`src/rtl/aes_dec_pkg.sv`:
```
// ============================================================================
// Module      : aes_dec_pkg
// Description : Shared types and constants for the AES-128 decrypt sequencer.
// Revision    : 1.0 - initial release
// ============================================================================
`default_nettype none

package aes_dec_pkg;

  localparam int NR_DEF = 10;
  localparam int KIDX_W = 4;
  localparam int SRC_W  = 3;

  typedef enum logic [2:0] {
    ST_IDLE = 3'd0,
    ST_ARK0 = 3'd1,
    ST_ISR  = 3'd2,
    ST_ISB  = 3'd3,
    ST_ARK  = 3'd4,
    ST_IMC  = 3'd5,
    ST_DONE = 3'd6
  } state_t;

  localparam logic [SRC_W-1:0] SRC_IN  = 3'd0;
  localparam logic [SRC_W-1:0] SRC_ISR = 3'd1;
  localparam logic [SRC_W-1:0] SRC_ISB = 3'd2;
  localparam logic [SRC_W-1:0] SRC_ARK = 3'd3;
  localparam logic [SRC_W-1:0] SRC_IMC = 3'd4;

endpackage

`default_nettype wire

```
`src/rtl/aes_dec_round_ctrl_if.sv`:
```
// ============================================================================
// Module      : aes_dec_round_ctrl_if
// Description : Handshake and stage-control bundle of the decrypt sequencer.
// Revision    : 1.0 - initial release
// ============================================================================
`default_nettype none

interface aes_dec_round_ctrl_if #(
  parameter int KIDX_W = aes_dec_pkg::KIDX_W
);
  import aes_dec_pkg::*;

  logic              key_ready;
  logic              in_valid;
  logic              in_ready;
  logic              abort;
  logic              isr_start;
  logic              isb_start;
  logic              ark_start;
  logic              imc_start;
  logic [SRC_W-1:0]  src_sel;
  logic [KIDX_W-1:0] key_idx;
  logic              busy;
  logic              out_valid;
  logic              out_ready;

  // master = wrapper side, slave = sequencer
  modport master (
    output key_ready, in_valid, abort, out_ready,
    input  in_ready, isr_start, isb_start, ark_start, imc_start,
    input  src_sel, key_idx, busy, out_valid
  );

  modport slave (
    input  key_ready, in_valid, abort, out_ready,
    output in_ready, isr_start, isb_start, ark_start, imc_start,
    output src_sel, key_idx, busy, out_valid
  );

endinterface

`default_nettype wire

```
`src/rtl/aes_round_counter.sv`:
```
// ============================================================================
// Module      : aes_round_counter
// Description : Round down-counter with load of NR-1, decrement and zero flag.
// Revision    : 1.0 - initial release
// ============================================================================
`default_nettype none

module aes_round_counter #(
  parameter int NR = 10,
  parameter int W  = 4
) (
  input  wire logic         clk,
  input  wire logic         reset_n,
  input  wire logic         i_load,
  input  wire logic         i_dec,
  output logic [W-1:0]      o_count,
  output logic              o_zero
);

  logic [W-1:0] r_count;

  // Saturates at zero so a stray decrement can never wrap the index
  always_ff @(posedge clk or negedge reset_n) begin
    if (!reset_n) begin
      r_count <= W'(NR);
    end else if (i_load) begin
      r_count <= W'(NR - 1);
    end else if (i_dec && (r_count != '0)) begin
      r_count <= r_count - 1'b1;
    end
  end

  assign o_count = r_count;
  assign o_zero  = (r_count == '0);

endmodule

`default_nettype wire

```
`src/rtl/aes_dec_round_ctrl.sv`:
```
// ============================================================================
// Module      : aes_dec_round_ctrl
// Description : Inverse-cipher sequencer pulsing AES decrypt stage starts.
// Revision    : 1.0 - initial release
// ============================================================================
`default_nettype none

module aes_dec_round_ctrl
  import aes_dec_pkg::*;
#(
  parameter int NR     = NR_DEF,
  parameter int KIDX_W = aes_dec_pkg::KIDX_W
) (
  input wire logic             clk,
  input wire logic             reset_n,
  aes_dec_round_ctrl_if.slave  bus
);

  state_t            r_state;
  state_t            w_next;
  logic              r_from_imc;
  logic              w_load;
  logic              w_dec;
  logic              w_zero;
  logic [KIDX_W-1:0] w_count;
  logic              w_in_ready;
  logic              w_isr;
  logic              w_isb;
  logic              w_ark;
  logic              w_imc;
  logic [SRC_W-1:0]  w_src;
  logic [KIDX_W-1:0] w_key;

  aes_round_counter #(
    .NR (NR),
    .W  (KIDX_W)
  ) u_cnt (
    .clk     (clk),
    .reset_n (reset_n),
    .i_load  (w_load),
    .i_dec   (w_dec),
    .o_count (w_count),
    .o_zero  (w_zero)
  );

  // r_from_imc picks the ISR source: ARK output on round entry, IMC otherwise
  always_ff @(posedge clk or negedge reset_n) begin
    if (!reset_n) begin
      r_state    <= ST_IDLE;
      r_from_imc <= 1'b0;
    end else begin
      r_state    <= w_next;
      r_from_imc <= (r_state == ST_IMC);
    end
  end

  always_comb begin
    w_next     = r_state;
    w_in_ready = 1'b0;
    w_isr      = 1'b0;
    w_isb      = 1'b0;
    w_ark      = 1'b0;
    w_imc      = 1'b0;
    w_src      = SRC_IN;
    w_key      = '0;
    w_load     = 1'b0;
    w_dec      = 1'b0;
    if (bus.abort && (r_state != ST_IDLE)) begin
      w_next = ST_IDLE;
    end else begin
      case (r_state)
        ST_IDLE: begin
          w_in_ready = bus.key_ready;
          if (bus.in_valid && bus.key_ready) w_next = ST_ARK0;
        end
        ST_ARK0: begin
          w_ark  = 1'b1;
          w_key  = KIDX_W'(NR);
          w_load = 1'b1;
          w_next = ST_ISR;
        end
        ST_ISR: begin
          w_isr  = 1'b1;
          w_src  = r_from_imc ? SRC_IMC : SRC_ARK;
          w_next = ST_ISB;
        end
        ST_ISB: begin
          w_isb  = 1'b1;
          w_src  = SRC_ISR;
          w_next = ST_ARK;
        end
        ST_ARK: begin
          w_ark  = 1'b1;
          w_src  = SRC_ISB;
          w_key  = w_count;
          w_next = w_zero ? ST_DONE : ST_IMC;
        end
        ST_IMC: begin
          w_imc  = 1'b1;
          w_src  = SRC_ARK;
          w_dec  = 1'b1;
          w_next = ST_ISR;
        end
        ST_DONE: begin
          w_in_ready = bus.out_ready && bus.key_ready;
          if (bus.out_ready) begin
            w_next = (bus.in_valid && bus.key_ready) ? ST_ARK0 : ST_IDLE;
          end
        end
        default: w_next = ST_IDLE;
      endcase
    end
  end

  assign bus.in_ready  = w_in_ready;
  assign bus.isr_start = w_isr;
  assign bus.isb_start = w_isb;
  assign bus.ark_start = w_ark;
  assign bus.imc_start = w_imc;
  assign bus.src_sel   = w_src;
  assign bus.key_idx   = w_key;
  assign bus.busy      = (r_state != ST_IDLE);
  assign bus.out_valid = (r_state == ST_DONE);

endmodule

`default_nettype wire

```
`src/flat_wrapper.sv`:
```
// flat-port wrapper written by rule: the top's interface ports become plain ports
module aes_dec_round_ctrl_flat import aes_dec_pkg::*;
#(
  parameter int NR     = NR_DEF,
  parameter int KIDX_W = aes_dec_pkg::KIDX_W
)
  (clk, reset_n, bus_key_ready, bus_in_valid, bus_abort, bus_out_ready, bus_in_ready, bus_isr_start, bus_isb_start, bus_ark_start, bus_imc_start, bus_src_sel, bus_key_idx, bus_busy, bus_out_valid);
  aes_dec_round_ctrl_if #(.KIDX_W(KIDX_W)) bus_i ();
  input wire logic clk;
  input wire logic reset_n;
  input wire logic [$bits(bus_i.key_ready)-1:0] bus_key_ready;
  input wire logic [$bits(bus_i.in_valid)-1:0] bus_in_valid;
  input wire logic [$bits(bus_i.abort)-1:0] bus_abort;
  input wire logic [$bits(bus_i.out_ready)-1:0] bus_out_ready;
  output wire logic [$bits(bus_i.in_ready)-1:0] bus_in_ready;
  output wire logic [$bits(bus_i.isr_start)-1:0] bus_isr_start;
  output wire logic [$bits(bus_i.isb_start)-1:0] bus_isb_start;
  output wire logic [$bits(bus_i.ark_start)-1:0] bus_ark_start;
  output wire logic [$bits(bus_i.imc_start)-1:0] bus_imc_start;
  output wire logic [$bits(bus_i.src_sel)-1:0] bus_src_sel;
  output wire logic [$bits(bus_i.key_idx)-1:0] bus_key_idx;
  output wire logic [$bits(bus_i.busy)-1:0] bus_busy;
  output wire logic [$bits(bus_i.out_valid)-1:0] bus_out_valid;
  assign bus_i.key_ready = bus_key_ready;
  assign bus_i.in_valid = bus_in_valid;
  assign bus_i.abort = bus_abort;
  assign bus_i.out_ready = bus_out_ready;
  assign bus_in_ready = bus_i.in_ready;
  assign bus_isr_start = bus_i.isr_start;
  assign bus_isb_start = bus_i.isb_start;
  assign bus_ark_start = bus_i.ark_start;
  assign bus_imc_start = bus_i.imc_start;
  assign bus_src_sel = bus_i.src_sel;
  assign bus_key_idx = bus_i.key_idx;
  assign bus_busy = bus_i.busy;
  assign bus_out_valid = bus_i.out_valid;
  aes_dec_round_ctrl #(.NR(NR), .KIDX_W(KIDX_W)) u_core (.clk(clk), .reset_n(reset_n), .bus(bus_i));
endmodule
```
`config.mk`:
```
export PLATFORM = ihp-sg13g2
export DESIGN_NAME = aes_dec_round_ctrl_flat
export DESIGN_NICKNAME = d
export VERILOG_FILES = /design/src/rtl/aes_dec_pkg.sv /design/src/rtl/aes_dec_round_ctrl_if.sv /design/src/rtl/aes_round_counter.sv /design/src/rtl/aes_dec_round_ctrl.sv /design/src/flat_wrapper.sv
export SDC_FILE = /design/constraint.sdc
export NUM_CORES = 1
export LEC_CHECK = 0
export BUFFER_PORTS_ARGS = -buffer_cell sg13g2_buf_2
export CAP_MARGIN = 20
export CORE_AREA = 18 18 81 84
export DETAILED_ROUTE_END_ITERATION = 7
export DIE_AREA = 0 0 99 102
export GPL_TIMING_DRIVEN = 1
export PLACE_DENSITY = 0.45
export SETUP_SLACK_MARGIN = 0.15
export SYNTH_ARGS = -nofsm -noshare
export SYNTH_HDL_FRONTEND = slang
export SYNTH_SLANG_ARGS = --single-unit
```
`constraint.sdc`:
```
create_clock -name clk -period 1.3 [get_ports clk]
set_input_delay 0.195 -clock clk [delete_from_list [all_inputs] [get_ports clk]]
set_output_delay 0.195 -clock clk [all_outputs]
set_load 0.02 [all_outputs]
```
`ihp-sg13g2_excerpts/config.mk`:
```
# Excerpt of ihp-sg13g2/config.mk
# A value set with ?= is a default, which the design's own settings replace.
export DONT_USE_CELLS += \
sg13g2_lgcp_1 \
sg13g2_sighold \
sg13g2_slgcp_1 \
sg13g2_dfrbp_2
export IO_PLACER_V ?= Metal2
export IO_PLACER_H ?= Metal3
export MIN_ROUTING_LAYER    ?= Metal2
export MAX_ROUTING_LAYER    ?= Metal5
```
`ihp-sg13g2_excerpts/tech.lef`:
```
# Excerpt of ihp-sg13g2/lef/sg13g2_tech.lef
LAYER Metal2
  TYPE ROUTING ;
  DIRECTION VERTICAL ;
  PITCH 0.48 ;
  WIDTH 0.20 ;
END Metal2
LAYER Metal3
  TYPE ROUTING ;
  DIRECTION HORIZONTAL ;
  PITCH 0.42 ;
  WIDTH 0.20 ;
END Metal3
LAYER Metal4
  TYPE ROUTING ;
  DIRECTION VERTICAL ;
  PITCH 0.48 ;
  WIDTH 0.20 ;
END Metal4
LAYER Metal5
  TYPE ROUTING ;
  DIRECTION HORIZONTAL ;
  PITCH 0.42 ;
  WIDTH 0.20 ;
END Metal5
# Excerpt of ihp-sg13g2/lef/sg13g2_stdcell.lef
SITE CoreSite
  CLASS CORE ;
  SIZE 0.48 BY 3.78 ;
END CoreSite
```
`ihp-sg13g2_excerpts/setRC.tcl`:
```
# Excerpt of ihp-sg13g2/setRC.tcl
# Resistance in kohm and capacitance in pF, per um of wire. Final timing uses extracted values instead.
set_layer_rc -layer Metal2 -resistance 2.53519E-03 -capacitance 1.69121E-04
set_layer_rc -layer Metal3 -resistance 1.54329E-03 -capacitance 1.82832E-04
set_layer_rc -layer Metal4 -resistance 6.31424E-04 -capacitance 1.66454E-04
set_layer_rc -layer Metal5 -resistance 6.84051E-04 -capacitance 8.57431E-05
set_wire_rc -signal -resistance 2.07259E-03 -capacitance 1.73072E-04
set_wire_rc -clock -resistance 2.48603E-03 -capacitance 1.44812E-04
```
`ihp-sg13g2_excerpts/cells.lib`:
```
/* Parts of the Liberty data used for synthesis and timing (excerpt, values as in the source).
   Cells: for some kinds of gate, the type with the most instances after synthesis. It also covers
   part of the worst setup path after synthesis. Delay tables are given for some arcs of that path.
   Further tables are examples, with their first few index points only. Other cells, attributes and
   tables are omitted. */
/* ihp-sg13g2/lib/sg13g2_stdcell_typ_1p20V_25C.lib */
library (sg13g2_stdcell_typ_1p20V_25C) {
  delay_model : table_lookup;
  capacitive_load_unit (1,pf);
  leakage_power_unit : "1pW";
  time_unit : "1ns";
  voltage_unit : "1V";
  nom_temperature : 25;
  nom_voltage : 1.2;
  operating_conditions (sg13g2_stdcell_typ_1p20V_25C) {
    process : 1;
    temperature : 25;
    voltage : 1.2;
  }
  power_lut_template (POWER_7x7ds1) {
    variable_1 : input_transition_time;
    variable_2 : total_output_net_capacitance;
  }
  lu_table_template (TIMING_DELAY_7x7ds1) {
    variable_1 : input_net_transition;
    variable_2 : total_output_net_capacitance;
  }
  power_lut_template (passive_POWER_7x1ds1) {
    variable_1 : input_transition_time;
  }
  cell (sg13g2_a21oi_1) {
    area : 9.072;
    cell_leakage_power : 114.477;
    pin (Y) {
      direction : "output";
      function : "!((A1*A2)+B1)";
      max_capacitance : 0.3;
    }
    pin (A1) {
      direction : "input";
      capacitance : 0.00301392;
    }
    pin (A2) {
      direction : "input";
      capacitance : 0.00304949;
    }
    pin (B1) {
      direction : "input";
      capacitance : 0.00287829;
    }
  }
  cell (sg13g2_and2_1) {
    area : 9.072;
    pin (X) {
      direction : "output";
      function : "(A*B)";
      max_capacitance : 0.3;
      timing () {
        related_pin : "B";
        timing_sense : positive_unate;
        timing_type : combinational;
        cell_rise (TIMING_DELAY_7x7ds1) {
          index_1 ("0.0186, 0.0966, 0.174, 0.3294, 0.6408, 1.263, 2.5074");
          index_2 ("0.001, 0.0234, 0.039, 0.0648, 0.108, 0.18, 0.3");
          values ( \
            "0.0708644, 0.139707, 0.183297, 0.254913, 0.374553, 0.573992, 0.906072", \
            "0.101782, 0.171414, 0.21506, 0.286705, 0.406499, 0.60576, 0.938076", \
            "0.12286, 0.19369, 0.237393, 0.309169, 0.428788, 0.628273, 0.960245", \
            "0.153264, 0.226618, 0.270243, 0.341977, 0.461873, 0.661303, 0.993491", \
            "0.194895, 0.275986, 0.319144, 0.390797, 0.510158, 0.709518, 1.04161", \
            "0.249501, 0.343695, 0.388548, 0.460117, 0.57928, 0.778562, 1.11102", \
            "0.321032, 0.436225, 0.485923, 0.559083, 0.679413, 0.879465, 1.2122" \
          );
        }
      }
    }
    pin (A) {
      direction : "input";
      capacitance : 0.00254256;
    }
    pin (B) {
      direction : "input";
      capacitance : 0.00253612;
    }
  }
  cell (sg13g2_dfrbpq_1) {
    area : 48.9888;
    cell_leakage_power : 510.516;
    pin (Q) {
      direction : "output";
      function : "IQ";
      max_capacitance : 0.3;
      timing () {
        related_pin : "CLK";
        timing_sense : non_unate;
        timing_type : rising_edge;
        cell_fall (TIMING_DELAY_7x7ds1) {
          index_1 ("0.0186, 0.0966, 0.174, 0.3294, 0.6408, 1.263, 2.5074");
          index_2 ("0.001, 0.0234, 0.039, 0.0648, 0.108, 0.18, 0.3");
          values ( \
            "0.154285, 0.209118, 0.243731, 0.300859, 0.396453, 0.555453, 0.820278", \
            "0.191894, 0.246853, 0.281603, 0.338701, 0.434144, 0.593605, 0.857955", \
            "0.217177, 0.272107, 0.306819, 0.363899, 0.459339, 0.618299, 0.883161", \
            "0.253708, 0.308658, 0.343414, 0.400468, 0.495945, 0.654813, 0.919667", \
            "0.304544, 0.359502, 0.394272, 0.451322, 0.546755, 0.705678, 0.97054", \
            "0.373717, 0.428682, 0.463415, 0.520528, 0.615938, 0.774976, 1.03977", \
            "0.460282, 0.51517, 0.549932, 0.607023, 0.702482, 0.861511, 1.12629" \
          );
        }
      }
    }
    pin (CLK) {
      direction : "input";
      capacitance : 0.00276968;
      internal_power () {
        rise_power (passive_POWER_7x1ds1) {
          index_1 ("0.0186, 0.0966");
          values ( \
            "0.0110468, 0.0106605" \
          );
        }
      }
    }
    pin (D) {
      direction : "input";
      capacitance : 0.00141962;
    }
    pin (RESET_B) {
      direction : "input";
      capacitance : 0.00508666;
    }
    ff (IQ,IQN) {
      clear : "RESET_B'";
      clocked_on : "CLK";
      next_state : "D";
    }
  }
  cell (sg13g2_inv_1) {
    area : 5.4432;
    cell_leakage_power : 63.0032;
    pin (Y) {
      direction : "output";
      function : "!(A)";
      max_capacitance : 0.3;
    }
    pin (A) {
      direction : "input";
      capacitance : 0.00286745;
    }
  }
  cell (sg13g2_nand2b_1) {
    area : 9.072;
    cell_leakage_power : 128.618;
    pin (Y) {
      direction : "output";
      function : "!(!A_N*B)";
      max_capacitance : 0.3;
      internal_power () {
        related_pin : "B";
        rise_power (POWER_7x7ds1) {
          index_1 ("0.0186, 0.0966");
          index_2 ("0.001, 0.0234, 0.039");
          values ( \
            "0.00203708, 0.00218975, 0.00216363", \
            "0.00189283, 0.00205823, 0.00208232" \
          );
        }
      }
    }
    pin (A_N) {
      direction : "input";
      capacitance : 0.00224218;
    }
    pin (B) {
      direction : "input";
      capacitance : 0.00302537;
    }
  }
  cell (sg13g2_nor2_1) {
    area : 7.2576;
    cell_leakage_power : 82.9235;
    pin (Y) {
      direction : "output";
      function : "!(A+B)";
      max_capacitance : 0.3;
    }
    pin (A) {
      direction : "input";
      capacitance : 0.00304068;
    }
    pin (B) {
      direction : "input";
      capacitance : 0.00291906;
    }
  }
}
```
After elaboration in Yosys (flattened, before gate mapping)
Index checks and enable logic that the tools add are counted.
W data, S select, Z words.
{ "totals": {"register_bits": 8} }
{ "op_classes": {"add_sub_neg": 1, "n_eq_ne": 8, "muxes": 25, "reduce_logical": 12} }
{ "ops": {"columns": ["cell", "count"], "rows": [
  ["$pmux W3 S6", 1],
  ["$mux W3", 5],
  ["$mux W1", 12],
  ["$mux W4", 3],
  ["$pmux W3 S4", 1],
  ["$eq A3 B3 Y1 const B", 3],
  ["$pmux W4 S2", 1],
  ["$eq A3 B2 Y1 const B", 2],
  ["$logic_and A1 B1 Y1", 4],
  ["$logic_not A4 Y1", 1],
  ["$reduce_bool A4 Y1", 1],
  ["$reduce_or A2 Y1", 2],
  ["$sub A4 B1 Y4 const B", 1],
  ["$eq A3 B1 Y1 const B", 1],
  ["$logic_not A3 Y1", 1],
  ["$ne A3 B1 Y1 const B", 1],
  ["$ne A3 B2 Y1 const B", 1],
  ["$reduce_bool A3 Y1", 1],
  ["$mux W2", 1],
  ["$pmux W1 S2", 1],
  ["$reduce_and A2 Y1", 1],
  ["$reduce_bool A2 Y1", 1]
]} }

Longest topological paths before layout
{ "logic_depth": {"ltp_word": 6, "mapped_depth": 4, "mapped_depth_nobuf": 4} }

By module
From an unflattened synthesis, not the netlist that was laid out.
{ "unflattened": {"cells_unflattened": 82, "hier_area_um2": 1157.5} }
{ "modules_own_cells": {"columns": ["mod", "n_inst", "cells_each", "area_per_inst_um2", "seq_area_each_um2"], "rows": [
  ["aes_dec_round_ctrl", 1, 59, 791.0, 196.0],
  ["aes_round_counter", 1, 23, 366.5, 196.0]
]} }

Least setup slack after synthesis
No wires, ideal clock.
{ "synth_path": {"path_kind": "register to output", "from": "reg u_core.r_state[2]", "to": "out bus_src_sel[2]", "t_arrival_ns": 0.687, "required_time_ns": 1.105, "path_slack_ns": 0.418, "path_stages_with_launch": 4, "n_path_buf": 0, "path_cell_list": "dfrbpq_1 nor2_1 nor2b_1 and2_1"} }
{ "synth_between": {"elab_chain_cells": 3} }
{ "synth_rtl": {"columns": ["element", "line_no", "source"], "rows": [
  ["from (decl)", "aes_dec_round_ctrl.sv:19", "state_t r_state;"],
  ["from (signal assigned)", "aes_dec_round_ctrl.sv:52", "r_state <= w_next;"],
  ["$eq A3 B3 Y1 (tied with other cells)", "aes_dec_round_ctrl.sv:71", "case (r_state)"],
  ["$pmux W3 S4 or $logic_and A1 B1 Y1 (tied branches)", "aes_dec_round_ctrl.sv:71, aes_dec_round_ctrl.sv:68", null],
  ["$mux W3 *", "aes_dec_round_ctrl.sv:68", "if (bus.abort && (r_state != ST_IDLE)) begin"],
  ["to (decl)", "flat_wrapper.sv:20", "output wire logic [$bits(bus_i.src_sel)-1:0] bus_src_sel;"]
]} }
Mark *: on every way between the ends. The rest lies on a longest branch, timed or not.

Worst setup path in the final report
{ "layout_path": {"from": "reg u_core.r_state[0]", "to": "out bus_src_sel[0]"} }
Same word-level chain as after synthesis.

Use of the excerpt's cells after synthesis
{ "synth_cells_by_type": {"columns": ["cell", "count", "area_um2"], "rows": [
  ["dfrbpq_1", 8, 391.9],
  ["nand2b_1", 8, 72.6],
  ["a21oi_1", 7, 63.5],
  ["nor2_1", 7, 50.8],
  ["inv_1", 7, 38.1],
  ["and2_1", 5, 45.4],
  ["types not in the excerpt (18)", 39, 420.8],
  ["all cells", 81, 1083.1]
]} }

Slew, load and delay along the worst setup path after synthesis
No wires, ideal clock.
{ "synth_path_start": {"path_kind": "register to output", "launch_clk_at_ns": 0.0000} }
{ "synth_path_arcs": {"columns": ["cell", "pins", "edge_in_out", "input_transition_ns", "load_pF", "cell_delay_ns", "out_arrival_ns"], "rows": [
  ["dfrbpq_1", "CLK->Q", "rise->fall", 0.0000, 0.0205, 0.1931, 0.1931],
  ["nor2_1", "A->Y", "fall->rise", 0.0704, 0.0054, 0.0846, 0.2777],
  ["nor2b_1", "B_N->Y", "rise->rise", 0.0680, 0.0226, 0.2198, 0.4975],
  ["and2_1", "B->X", "rise->rise", 0.2034, 0.0200, 0.1891, 0.6866]
]} }
{ "synth_capture": {"t_arrival_ns": 0.6866, "required_time_ns": 1.1050, "path_slack_ns": 0.4184} }

==> results.md <==
* Status: completed
* Clock period minus worst slack at 1070 ps
* CTS Hold Bufs at 0
* Worst Setup End Kind: output pin
* Final hold vios at 0
* Syn Area/Cell at 13.4 um2
* Clock Sinks at 8
* H-Tree Depth at 1
* Maximum vdd drop at 0.00945 V
* Cell row count at 17
* Register area at 396 um2
* Core area at 0.00401 mm2
* Worst-case clock buffer depth at 2
* Hold wc startpoint: bus_in_valid
* Worst EP arrival at 870 ps
* DR WL Metal3 at 1220 um
* Share of the synthesized area in the top cell type at 36.2%
* Skew final at 5.46 ps
* Reg2reg path depth at 4
* IO Count at 20
* Diodes inserted at 0
* Antenna-violating nets left at 0
* Clock slew at reported path FFs at 50 ps
* Final Slew Violations at 0
* LEAKAGE at 0.168 uW
* Largest net degree at the start of global routing at 9
* Final worst slack at 230 ps
* R2r startpoint: u_core.u_cnt.o_count[0]$_DFFE_PN0P_
* Commonest cells post-synth: dfrbpq_1 (8), nand2b_1 (8), a21oi_1 (7), inv_1 (7), nor2_1 (7)
* Hold path depth at 3
* Well Taps at 0
* Starting density of the core at 27.0%
* Rel. slew slack at 94.3%
* Root Buffer: buf_2
* Post-Place Cell Area at 0.00126 mm2
* Setup violations, final at 0
* Die span in y at 102 um
* DRT Metal2 WL at 1290 um
* Final nets at 119
* Synth warn at 1
* Vias in the first global route at 692
* RSZ-0062 raised after global routing: false
* PD cells at 785 mW/mm2
* DRC viols at 0
* Metal4 Routed Length at 26 um
* Vias per cell at 5.67
* Worst Setup Start Kind: register
* Area occupied by multi-input gates at 635 um2
* Yosys top cell by area: dfrbpq_1
* Synth cell types at 24
* Routed length per placed instance at 22.9 um
* Die Wd at 99 um
* Final Cycle Share at 82.3%
* FMAX at 935 MHz
* Syn nets at 87
* Final GP Congestion at 0.535
* GRT overflow at 0
* Fill cells at 284
* Hold WC Path Type: in -> reg
* Utilization after layout at 33.9%
* Post-layout total power at 1070 uW
* Final wirelength at 2540 um
* Post-synthesis sequential area ratio at 36.2%
* FF+latch count, synth at 8
* Synth-to-Final Area Change at 25.6%
* Share of layout cells above drive strength 1 at 34.2%
* IO Port Bufs at 19
* Worst Tran Pin Value at 143 ps
* Routed via count at 629
* Highest routed metal layer: Metal4
* Top_reg_cell synth: dfrbpq_1
* Crit Path Max Fanout at 8
* Drt initial violations at 45
* CTS Buf Count at 3
* WS Path Type: reg -> out
* Mapped Area at 0.00108 mm2
* Largest cells by area after synthesis: dfrbpq_1 (36%), nand2b_1 (6.7%), a21oi_1 (5.9%)
* CTS tree: done
* Max-cap violations at 0
* Worst Path Required at 1110 ps
* DP HPWL at 2030 um
* DIE AREA at 0.0101 mm2
* Hold endpoint: u_core.r_state[0]$_DFFE_PN0P_
* Flop-to-flop setup slack at 420 ps
* Worst skew pair latency at 160 ps
* Synth Instances at 81
* First-pass GRT wire length at 4260 um
* DP Worst Slack at 218 ps
* Max-fanout violation count at 0
* Setup TNS at 0 ps
* Total GRT Usage at 3.81%
* Initial antenna violation count at 0
* R2r endpoint: u_core.r_state[1]$_DFFE_PN0P_
* Design area at 0.00136 mm2
* DR pass1 iterations at 4
==> placed cells by master, fill, tap and decap left out, types with 4 or more instances in the layout <==
| cell type | n |
|---|---|
| nand3_1 | 4 |
| buf_2 | 24 |
| and2_1 | 5 |
| inv_1 | 6 |
| nor2_1 | 6 |
| nand2b_1 | 7 |
| dfrbpq_1 | 6 |
| nand2_1 | 5 |
| buf_1 | 8 |
| a21oi_1 | 7 |
==> flip-flops by register name (all words and copies together) (netlist names) <==
name	cells
u_core.u_cnt.o_count	4
u_core.r_state	3
u_core.r_from_imc	1
==> logic make-up after synthesis <==
family | count (synthesis) | synth area share (%)
AND/OR/NAND/NOR | 44 | 36.9
AO/OA/AOI/OAI | 18 | 18.1
buffers and inverters | 10 | 7.04
flip-flops | 8 | 36.2
multiplexers | 1 | 1.84
==> per-layer routing <==
layer,GRT usage (%),vias up
Metal5,0,-
Metal4,0,0
Metal3,6.39,6
Metal2,9.07,281
Metal1,-,342
==> report_power, final <==
| group | total [uW] | internal, uW | switching (uW) |
|---|---|---|---|
| Sequential | 470 | 419 | 50.2 |
| Clock | 99.7 | 45.6 | 53.9 |
| Combinational | 499 | 236 | 262 |
==> critical path, stage by stage (launching register included) <==
cell	delay, ps
dfrbpq_2	210
buf_4	110
nor2b_2	120
nand2_1	80
a21oi_1	80
buf_2	110
==> metrics by stage <==
| stage | std cells | hold slack [ps] |
|---|---|---|
| 6_report | 111 | 232 |
| 4_1_cts | 106 | 229 |
| 2_1_floorplan | 81 | 248 |
| 5_1_grt | 111 | 235 |
| 3_5_place_dp | 103 | 325 |
| 3_3_place_gp | 103 | 323 |
==> how the worst max path moves through the flow <==
stage | endpoint | cells past startpoint | slack [ps] | startpoint
after CTS | bus_src_sel[1] | 4 | 140 | u_core.r_state[1]$_DFFE_PN0P_
final | bus_src_sel[0] | 5 | 230 | u_core.r_state[0]$_DFFE_PN0P_
after global routing | bus_src_sel[0] | 5 | 150 | u_core.r_state[0]$_DFFE_PN0P_
after floorplan | bus_src_sel[2] | 3 | 420 | u_core.r_state[2]$_DFFE_PN0P_
after detailed placement | bus_src_sel[0] | 5 | 220 | u_core.r_state[0]$_DFFE_PN0P_
after global placement | bus_src_sel[0] | 5 | 280 | u_core.r_state[0]$_DFFE_PN0P_
==> cell type report <==
cell class,instances,share of cell area [%]
clock buffer,3,2.00
timing repair buffer,30,19.3
inverter,7,2.93
multi-input combinational,63,46.7
sequential,8,29.1
==> timing repair <==
action | 4_1_cts | 5_1_grt
resized for setup | 5 | 7
setup buffers | 0 | 5
pin swaps | 0 | 0
setup endpoints to repair | 7 | 11
Power figures use the tool's default switching activity.
